`src/rtl/isqrt_pkg.sv`:
```
// Shared types and widths for the 16-bit integer square-root block.
package isqrt_pkg;

  localparam int RAD_W  = 16;
  localparam int ROOT_W = 8;
  localparam int REM_W  = 9;
  localparam int ITER   = 8;
  localparam int CNT_W  = 3;

  typedef enum logic [1:0] {
    IDLE = 2'd0,
    CALC = 2'd1,
    DONE = 2'd2
  } state_t;

endpackage

```
`src/rtl/isqrt_step.sv`:
```
// One restoring digit-by-digit square-root iteration (purely combinational).
module isqrt_step
  import isqrt_pkg::*;
(
  input  logic [REM_W:0]    i_rem,
  input  logic [ROOT_W-1:0] i_root,
  input  logic [1:0]        i_pair,
  output logic [REM_W:0]    o_rem,
  output logic [ROOT_W-1:0] o_root
);

  // The partial remainder never exceeds 2*root, so the shifted value stays
  // below 1024; 12 signed bits leave headroom for the sign of the trial.
  logic signed [11:0] w_shift;
  logic signed [11:0] w_sub;
  logic signed [11:0] w_trial;
  logic               w_ge;

  assign w_shift = {i_rem, i_pair};
  assign w_sub   = {2'b00, i_root, 2'b01};
  assign w_trial = w_shift - w_sub;
  assign w_ge    = ~w_trial[11];

  // Keep the trial when non-negative, otherwise restore the shifted remainder.
  assign o_rem  = (REM_W + 1)'(w_ge ? w_trial : w_shift);
  assign o_root = ROOT_W'({i_root, w_ge});

endmodule

```
`src/rtl/isqrt_16bit.sv`:
```
// Sequential 16-bit integer square root: 8 iterations, registered results.
//
// state | meaning
// IDLE  | waiting for start; outputs hold the last result
// CALC  | one root bit resolved per cycle, counter 0..7
// DONE  | done pulse for one cycle; start here begins a new request
module isqrt_16bit
  import isqrt_pkg::*;
(
  input  logic              clk,
  input  logic              rst_n,
  input  logic              start,
  input  logic [RAD_W-1:0]  Y,
  output logic              busy,
  output logic              done,
  output logic [ROOT_W-1:0] root,
  output logic [REM_W-1:0]  rem
);

  state_t             r_state;
  logic [RAD_W-1:0]   r_rad;
  logic [REM_W:0]     r_rem;
  logic [ROOT_W-1:0]  r_root;
  logic [CNT_W-1:0]   r_cnt;
  logic               r_busy;
  logic               r_done;
  logic [ROOT_W-1:0]  r_root_out;
  logic [REM_W-1:0]   r_rem_out;

  logic [REM_W:0]     w_rem_nxt;
  logic [ROOT_W-1:0]  w_root_nxt;

  // The radicand register shifts left two bits per iteration, so the next
  // pair is always its top two bits.
  isqrt_step u_step (
    .i_rem  (r_rem),
    .i_root (r_root),
    .i_pair (r_rad[RAD_W-1 -: 2]),
    .o_rem  (w_rem_nxt),
    .o_root (w_root_nxt)
  );

  // Control FSM, iteration datapath and registered outputs.
  always_ff @(posedge clk or negedge rst_n) begin
    if (!rst_n) begin
      r_state    <= IDLE;
      r_rad      <= '0;
      r_rem      <= '0;
      r_root     <= '0;
      r_cnt      <= '0;
      r_busy     <= 1'b0;
      r_done     <= 1'b0;
      r_root_out <= '0;
      r_rem_out  <= '0;
    end else begin
      r_done <= 1'b0;
      case (r_state)
        IDLE, DONE: begin
          if (start) begin
            r_rad   <= Y;
            r_rem   <= '0;
            r_root  <= '0;
            r_cnt   <= '0;
            r_busy  <= 1'b1;
            r_state <= CALC;
          end else begin
            r_state <= IDLE;
          end
        end
        CALC: begin
          r_rem  <= w_rem_nxt;
          r_root <= w_root_nxt;
          r_rad  <= {r_rad[RAD_W-3:0], 2'b00};
          r_cnt  <= r_cnt + CNT_W'(1);
          if (r_cnt == CNT_W'(ITER - 1)) begin
            r_state    <= DONE;
            r_busy     <= 1'b0;
            r_done     <= 1'b1;
            r_root_out <= w_root_nxt;
            r_rem_out  <= REM_W'(w_rem_nxt);
          end
        end
        default: begin
          r_state <= IDLE;
          r_busy  <= 1'b0;
        end
      endcase
    end
  end

  assign busy = r_busy;
  assign done = r_done;
  assign root = r_root_out;
  assign rem  = r_rem_out;

endmodule

```
`config.mk`:
```
export PLATFORM = ihp-sg13g2
export DESIGN_NAME = isqrt_16bit
export DESIGN_NICKNAME = d
export VERILOG_FILES = /design/src/rtl/isqrt_pkg.sv /design/src/rtl/isqrt_step.sv /design/src/rtl/isqrt_16bit.sv
export SDC_FILE = /design/constraint.sdc
export NUM_CORES = 1
export LEC_CHECK = 0
export ABC_AREA = 1
export BUFFER_PORTS_ARGS = -buffer_cell sg13g2_buf_2
export CAP_MARGIN = 20
export CORE_ASPECT_RATIO = 1.2
export CORE_UTILIZATION = 25
export DETAILED_ROUTE_END_ITERATION = 16
export GPL_TIMING_DRIVEN = 1
export PLACE_DENSITY_LB_ADDON = 0.15
export SYNTH_ARGS = -nofsm -noshare
export SYNTH_HDL_FRONTEND = slang
export SYNTH_HIERARCHICAL = 1
export SYNTH_SLANG_ARGS = --single-unit
```
`constraint.sdc`:
```
create_clock -name clk -period 3.9 [get_ports clk]
set_clock_uncertainty 0.15 [all_clocks]
set_input_delay 0 -clock clk [delete_from_list [all_inputs] [get_ports clk]]
set_output_delay 0 -clock clk [all_outputs]
set_load 0.01 [all_outputs]
```
==> summary.md, run 1 <==
| Metric | Value |
|---|---|
| Status | complete, but fails checks |
| Violated checks | max-fanout violations |
| CP Data Required Time | 3920 ps |
| Tot Pwr | 3200 µW |
| TAP cells | 0 |
| WL/cell | 22.6 µm |
| Max H-tree Level | 4 |
| Min Tclk post-route | 2210 ps |
| Mapped Avg Cell Area | 14.4 µm² |
| CTS clock-pin slew for the worst setup and hold paths | 30 ps |
| Mapped Nets | 400 |
| Clk sinks | 58 |
| CTS Buf Count | 17 |
| # Post-CTS Setup Buffers | 0 |
| ANT nets after route | 0 |
| Pleak | 0.942 µW |
| Max-capacitance violation count | 0 |
| Synthesis-to-layout area growth | 27.1% |
| Netlist cell types | 18 |
| Final setup fails | 0 |
| Highest metal used | Metal4 |
| Synth Instances | 381 |
| Port bufs | 37 |
| GP Congestion | 0.490 |
| First-pass GRT wire length | 17600 µm |
| Peak supply drop | 0.00378 V |
| Initial antenna violation count | 0 |
| Synth warn | 4 |
| Number of fill cells | 1440 |
| Sequential area share after synthesis | 51.7% |
| Detail Placement HPWL | 7920 µm |
| Slew @ Worst Pin | 254 ps |
| Cts repair resizes | 0 |
| Footprint of the multi-input gates | 2250 µm² |
| DRT Wirelength | 10700 µm |
| Largest net degree at the start of global routing | 17 |
| Fin crit share | 56.8% |
| Crit path DAT | 2240 ps |
| CP Max Fanout | 8 |
| Initial Utilization | 25.7% |
| Unrepaired setup endpoints after global routing | no |
| Register area | 2840 µm² |
| Clk buf depth | 2 |
| Via count | 2542 |
| Chip Width | 170 µm |
| Drt first pass iters | 4 |
| Gr ovfl total | 0 |
| Number of global-route vias before repair | 2793 |
| Slew Limit Fails | 0 |
| Post-Route Setup TNS | 0 ps |
| GRT Util Overall | 4.65% |
| Pwr Density | 458 nW/µm² |
| Antenna fix cells | 0 |
| Relative slew slack | 89.9% |
| Metal3 WL | 4710 µm |
| Wire length on Metal4 | 49 µm |
| Post-layout nets | 487 |
| Core area | 21400 µm² |
| Share of cells above drive strength 1 | 15.5% |
| Worst setup EP type | flip-flop |
| Post-synth design cell area | 5490 µm² |
| Critical Path Start Type | flip-flop |
| #FFs+latches synth | 58 |
| Hold Path Class | in2async |
| Number of I/O pins | 38 |
| Hold Fails Final Rpt | 0 |
| Site Rows | 42 |
| 1st-iter DRT viols | 94 |
| Root buffer cell | buf_8 |
| Die height | 197 µm |
| DRC viols | 0 |
| TritonCTS clock tree | built |
| Worst skew pair latency | 290 ps |
| Vias per cell | 5.39 |
| Max-fanout violation count | 1 |
| Max Fclk | 452 MHz |
| Metal2 Wirelength | 5900 µm |
| Critical path class | reg2reg |
| Die Area | 33600 µm² |
-- cells in the final DEF, fill, tap and decap left out, drive strengths merged --
| master | count |
|---|---|
| a21oi | 10 |
| buf | 86 |
| dfrbpq | 58 |
| dlygate4sd3 | 22 |
| inv | 39 |
| nand2 | 157 |
| nand2b | 5 |
| nand3 | 39 |
| nor2 | 17 |
| nor2b | 1 |
| o21ai | 23 |
| xnor2 | 13 |
| xor2 | 2 |
-- worst paths after layout --
check	start	endpoint	slack (ps)	cells past startpoint
max	r_rad[15]	rem[3]	1690	22
min	rst_n	r_rad[9]	130	2
max reg2reg	r_rad[15]	rem[3]	1690	22
min reg2reg	rem[4]	rem[4]	130	2
max in group asynchronous	rst_n	r_root[3]	2520	6
min in group clk	rem[4]	rem[4]	130	2
-- where the power goes --
| part | switching, µW | total [µW] | internal (µW) |
|---|---|---|---|
| Sequential | 121 | 1320 | 1200 |
| Clock | 233 | 850 | 617 |
| Combinational | 621 | 1030 | 410 |
-- cell usage after synthesis --
master	count	area (µm²)
inv_1	32	174
nand2_1	144	1050
nand2b_1	5	45.4
nand3_1	39	354
a21oi_1	10	90.7
buf_1	14	102
buf_4	1	14.5
buf_2	6	54.4
nor2b_1	1	9.07
dfrbpq_1	58	2840
buf_8	2	47.2
o21ai_1	23	209
xor2_1	2	29.0
nor2_1	12	87.1
nand2_2	13	142
xnor2_1	13	189
nor2_2	5	54.4
inv_2	1	7.26
-- per-stage QoR --
step	cell area, µm²	worst slack [ps]	std cells	utilization [%]	hold WS (ps)
floorplan	5490	2130	381	-	-53.0
global placement	5840	1730	427	27.3	39.3
CTS	6990	1680	472	32.6	125
finish	6990	1690	472	32.6	130
global route	6990	1440	472	32.6	126
detailed placement	5840	1680	427	27.3	31.6
-- worst max-delay path, stage by stage (launching register included) --
cell and delay (ps):
dfrbpq_1 210, nor2_2 70, o21ai_1 140, nand2_1 90, nand2_2 50, nand2_2 50
nand2_2 40, nand2_2 50, nand2_2 40, nand2_2 50, nand2_2 40, nand2_2 50
nand3_1 50, nand3_1 140, nand2_2 60, nand2_1 70, nand2_2 70, buf_1 170
buf_1 180, nor2_1 60, a21oi_1 100, nand3_1 100, nand2_1 50
-- repair_timing --
| action | CTS | global route |
|---|---|---|
| hold buffers | 22 | 0 |
| setup endpoints to repair | 0 | 0 |
| endpoints found under the hold margin | 26 | 0 |
-- final cells by class --
type,instances,area share [%]
clock inverter,6,0.468
timing repair buffer,91,13.3
inverter,33,2.60
sequential,58,40.7
multi-input combinational,267,32.3
clock buffer,17,10.7
-- cell families after synthesis --
| kind of cell | synth area share (%) |
|---|---|
| AO/OA/AOI/OAI | 5.45 |
| XOR/XNOR | 3.96 |
| buffers and inverters | 7.27 |
| flip-flops | 51.7 |
| AND/OR/NAND/NOR | 31.6 |
-- state kept, by name, summed over array words and instances (netlist names) --
register / count
busy: 1
root: 8
done: 1
r_rad: 16
r_root: 8
r_rem: 10
rem: 9
r_cnt: 3
r_state: 2
-- metal layers --
layer   up-vias  global-route usage, %
Metal1     1408                      -
Metal2     1122                   11.7
Metal3       12                   7.34
Metal4        0                      0
Metal5        -                      0
(Power assumes the default switching activity.)
==> run 2: changes to the inputs <==
clock period = 1.86 ns   (was 3.9 ns; I/O delays follow)
==> summary.md, run 2 (synthesis results as in run 1) <==
| Metric | Value |
|---|---|
| Status | complete, but fails checks |
| Violated checks | max-fanout violations |
| Number of global-route vias before repair | 2890 |
| Cell Area, Placed | 6020 µm² |
| Via count | 2592 |
| TAP cells | 0 |
| Share of cells above drive strength 1 | 18.5% |
| WL/cell | 21.7 µm |
| Metal3 WL | 4970 µm |
| CP dominant cell by count | nand2_2 |
| Root buffer cell | buf_8 |
| First-pass GRT wire length | 17700 µm |
| TritonCTS clock tree | built |
| CP Max Fanout | 5 |
| Metal2 Wirelength | 5780 µm |
| Slew @ Worst Pin | 271 ps |
| Relative slew slack | 89.2% |
| Min Tclk post-route | 1820 ps |
| CTS Buf Count | 17 |
| Max reg flops | 16 |
| Number of fill cells | 1445 |
| GP Congestion | 0.490 |
| Clk sinks | 58 |
| Unrepaired setup endpoints after global routing | yes |
| Worst setup EP type | flip-flop |
| Fin crit share | 98.1% |
| ANT nets after route | 0 |
| Wire length on Metal4 | 49 µm |
| Site Rows | 42 |
| Critical path class | reg2reg |
| Critical Path Start Type | flip-flop |
| FF-to-FF Start | r_root[0] |
| Place WS | -3.33 ps |
| Hold Fails Final Rpt | 0 |
| Register-to-Register Setup Slack | 40 ps |
| Slew Limit Fails | 0 |
| Largest stage delay, worst path | 180 ps |
| Crit-path cells | inv_2 -> nor2_2 -> o21ai_1 -> nand2_1 -> nand2_2 -> nand2_2 -> nand2_2 -> nand2_2 -> nand2_2 -> nand2_2 -> nand2_2 -> nand2_2 -> nand3_1 -> nand3_1 -> nand3_1 -> nand2_2 -> buf_8 -> o21ai_1 -> nand3_1 -> nand2_1 |
| Initial Utilization | 25.7% |
| Number of I/O pins | 38 |
| Biggest register | r_rad |
| Die Area | 33600 µm² |
| CP Data Required Time | 1880 ps |
| Commonest cells after routing, fill and taps aside | nand2_1, dfrbpq_1, buf_1 |
| Max-capacitance violation count | 0 |
| Post-layout nets | 513 |
| DRT Wirelength | 10800 µm |
| Drt first pass iters | 4 |
| Initial antenna violation count | 0 |
| Hold Path Class | reg2reg |
| Die height | 197 µm |
| Hold_sp | root[2] |
| Core area | 21400 µm² |
| Worst setup margin | 35.6 ps |
| Gr ovfl total | 0 |
| Final setup fails | 0 |
| Chip Width | 170 µm |
| Port bufs | 37 |
| Synthesis-to-layout area growth | 32.8% |
| Vias per cell | 5.20 |
| Detail Placement HPWL | 8020 µm |
| GRT Util Overall | 4.71% |
| Worst Hold End | root[2] |
| Hold depth | 2 |
| Commonest non-fill, non-tap cell in the layout | nand2_1 |
| Clk buf depth | 2 |
| Core Util, Final | 34.1% |
| Largest net degree at the start of global routing | 17 |
| Antenna fix cells | 0 |
| Max Fclk | 548 MHz |
| DRC viols | 0 |
| Reg2Reg Depth | 20 |
| Critical Path Slowest Stage Cell | dfrbpq_1 |
| CTS clock-pin slew for the worst setup and hold paths | 30 ps |
| 1st-iter DRT viols | 72 |
| Worst skew pair latency | 290 ps |
| Max-fanout violation count | 1 |
| Max H-tree Level | 4 |
| Crit path DAT | 1850 ps |
| Final Cell Area | 7300 µm² |
| Min Hold Slack | 135 ps |
| R2R Path End | rem[8] |
run 2: changes by cell type in the layout (fill, tap and decap cells not counted):
cell,change
a21oi_2,+5
buf_1,+20
buf_8,+4
dfrbpq_2,+1
dfrbpq_1,-1
buf_2,+2
nand2_2,+7
nand2_1,-7
a21oi_1,-5
run 2: final cells by class:
| type | instances | area, µm² | area share [%] |
|---|---|---|---|
| multi-input cells | 267 | 2310 | 31.6 |
| flip-flops and latches | 58 | 2840 | 39.0 |
| inverters | 33 | 181 | 2.49 |
| repair buffers | 117 | 1180 | 16.2 |
| clock inverters | 6 | 32.7 | 0.448 |
| clock buffers | 17 | 749 | 10.3 |
run 2: timing repair:
| action | 4_1_cts | 5_1_grt |
|---|---|---|
| gates cloned | 0 | 0 |
| hold buffers | 22 | 0 |
| gates resized for setup | 3 | 14 |
| pin swaps | 0 | 13 |
| setup buffers | 2 | 5 |
| hold endpoints to repair | 26 | 0 |
| endpoints found under the setup margin | 4 | 21 |
run 2: layer usage:
layer,part of all wire (%),global-route usage [%]
Metal2,54,11.0
Metal3,46,8.05
Metal4,0.45,0
Metal5,0,0
run 2: worst max-delay path: cells and delay by family, from the launching register on:
| kind | cells | cell delay, ps |
|---|---|---|
| flip-flops | 1 | 180 |
| buffers and inverters | 2 | 150 |
| AO/OA/AOI/OAI | 2 | 220 |
| AND/OR/NAND/NOR | 16 | 1010 |
run 2: worst max-delay path by stage:
stage	cells past startpoint	slack, ps	end	startpoint
floorplan	19	90	rem[8]	r_rad[15]
global placement	21	40	rem[1]	r_rem[0]
detailed placement	21	-3	rem[1]	r_rem[0]
CTS	21	-10	rem[1]	r_rem[0]
global route	19	-130	rem[0]	r_rem[0]
finish	20	40	rem[8]	r_root[0]
run 2: through the flow:
stage	std cells	setup TNS, ps
2_1_floorplan	381	0
3_3_place_gp	448	0
3_5_place_dp	448	-3.33
4_1_cts	495	-10.1
5_1_grt	498	-1810
6_report	498	0
Power of run 2 is not shown: default switching activity piles up to over one toggle a cycle in this logic, so the estimate is an artifact.
==> run 3: changes to the inputs <==
CORE_UTILIZATION = 52   (was 25)
==> summary.md, run 3 (synthesis results as in run 1) <==
| Metric | Value |
|---|---|
| Clk buf depth | 2 |
| Footprint of the multi-input gates | 2320 µm² |
| Post-Route Setup TNS | -1440 ps |
| Crit-path cells | inv_4 -> nor2_2 -> o21ai_1 -> nand2_1 -> nand2_2 -> nand2_2 -> nand2_2 -> nand2_2 -> nand2_2 -> nand2_2 -> nand2_2 -> nand2_2 -> nand3_1 -> nand3_1 -> nand3_1 -> nand2_2 -> buf_8 -> o21ai_1 -> nand3_1 -> nand2_1 |
| Die Area | 19000 µm² |
| DRT Wirelength | 10000 µm |
| Detail Placement HPWL | 6910 µm |
| Stages on worst setup path | 20 |
| Critical Path Start Type | flip-flop |
| CP dominant cell by count | nand2_2 |
| CP top delay family | simple AND/OR/NAND/NOR gates |
| Antenna fix cells | 0 |
| Reg2Reg Depth | 20 |
| Max-fanout violation count | 1 |
| Die height | 148 µm |
| CP Data Required Time | 1930 ps |
| Post-layout nets | 524 |
| Dpl cells | 440 |
| Via count | 2755 |
| Biggest register | r_rad |
| Place WS | -82.9 ps |
| Initial antenna violation count | 0 |
| Hold Path Class | in2async |
| Max reg flops | 16 |
| Share of cells above drive strength 1 | 19.6% |
| GP Congestion | 0.500 |
| R2R Path End | rem[8] |
| Final setup fails | 20 |
| Critical path class | reg2reg |
| Max H-tree Level | 4 |
| Relative slew slack | 91.0% |
| Chip Width | 129 µm |
| TAP cells | 0 |
| Site Rows | 29 |
| Register-to-Register Setup Slack | -110 ps |
| Crit path DAT | 2050 ps |
| TritonCTS clock tree | built |
| CTS clock-pin slew for the worst setup and hold paths | 30 ps |
| Port bufs | 37 |
| Unrepaired setup endpoints after global routing | yes |
| Fin crit share | 106% |
| Critical Path Slowest Stage Cell | dfrbpq_2 |
| DRC viols | 0 |
| Vias per cell | 5.41 |
| Worst setup EP type | flip-flop |
| Core area | 10200 µm² |
| CTS Buf Count | 17 |
| Number of I/O pins | 38 |
| Slew Limit Fails | 0 |
| CP Max Fanout | 8 |
| FF-to-FF Start | r_root[0] |
| Slew @ Worst Pin | 226 ps |
| ANT nets after route | 0 |
| Initial Utilization | 53.8% |
| Layout Cells excl Fill | 509 |
| First-pass GRT wire length | 16700 µm |
| Largest stage delay, worst path | 190 ps |
| Hold Fails Final Rpt | 0 |
| Commonest non-fill, non-tap cell in the layout | nand2_1 |
| GRT Util Overall | 7.91% |
| Largest net degree at the start of global routing | 17 |
| Worst skew pair latency | 340 ps |
| Register area | 2850 µm² |
| Max Fclk | 506 MHz |
| Commonest cells after routing, fill and taps aside | nand2_1, buf_1, dfrbpq_1 |
| WP buf/inv | 2 |
| Violated checks | max-fanout violations, negative setup slack |
| 1st-iter DRT viols | 187 |
| WL/cell | 19.7 µm |
| Min Hold Slack | 65.1 ps |
| Max-capacitance violation count | 0 |
| Min Tclk post-route | 1970 ps |
| Worst setup margin | -115 ps |
| Number of fill cells | 502 |
| Number of global-route vias before repair | 2795 |
| Status | complete, but fails checks |
| Drt first pass iters | 4 |
| Gr ovfl total | 0 |
| Synthesis-to-layout area growth | 28.0% |
| Clk sinks | 58 |
| Root buffer cell | buf_4 |
## run 3: cell types whose count changed in the layout (fill, tap and decap cells not counted), moves of 2 or more
cell / before / now
a21oi_1: 5 / 3
a21oi_2: 5 / 7
buf_1: 52 / 64
buf_16: 16 / 0
buf_8: 5 / 20
dfrbpq_1: 57 / 54
dfrbpq_2: 1 / 4
dlygate4sd3_1: 22 / 20
nor2_1: 12 / 9
nor2_2: 5 / 8
## run 3: per-stage QoR
step	util, %	cell area (µm²)
6_report	68.9	7030
5_1_grt	68.9	7030
4_1_cts	68.3	6970
3_5_place_dp	58.2	5940
3_3_place_gp	58.2	5940
2_1_floorplan	-	5490
## run 3: metal layers
| metal | wire (µm) | global-route usage [%] |
|---|---|---|
| Metal3 | 3630 | 10.4 |
| Metal5 | 0 | 0 |
| Metal2 | 5710 | 21.6 |
| Metal4 | 670 | 0.919 |
## run 3: layout make-up
| cell class | count | share of cell area [%] |
|---|---|---|
| Clock inverter | 6 | 0.465 |
| Multi-Input combinational cell | 267 | 33.1 |
| Sequential cell | 58 | 40.5 |
| Clock buffer | 17 | 5.57 |
| Timing Repair Buffer | 128 | 17.8 |
| Inverter | 33 | 2.63 |
## run 3: how the worst max path moves through the flow
stage                   to  slack (ps)  startpoint
floorplan           rem[8]          90   r_rad[15]
global placement    rem[8]           9   r_rad[14]
detailed placement  rem[3]         -80    r_rem[0]
CTS                 rem[8]           3   r_root[0]
global route        rem[8]        -240   r_root[0]
finish              rem[8]        -110   r_root[0]
## run 3: timing repair
| item | in CTS | in global routing |
|---|---|---|
| setup buffers | 29 | 7 |
| setup endpoints to repair | 19 | 21 |
| pin swaps | 4 | 17 |
| hold endpoints to repair | 39 | 0 |
| gates resized for setup | 11 | 19 |
| hold buffers | 20 | 0 |
Power of run 3 is left out for the same reason.
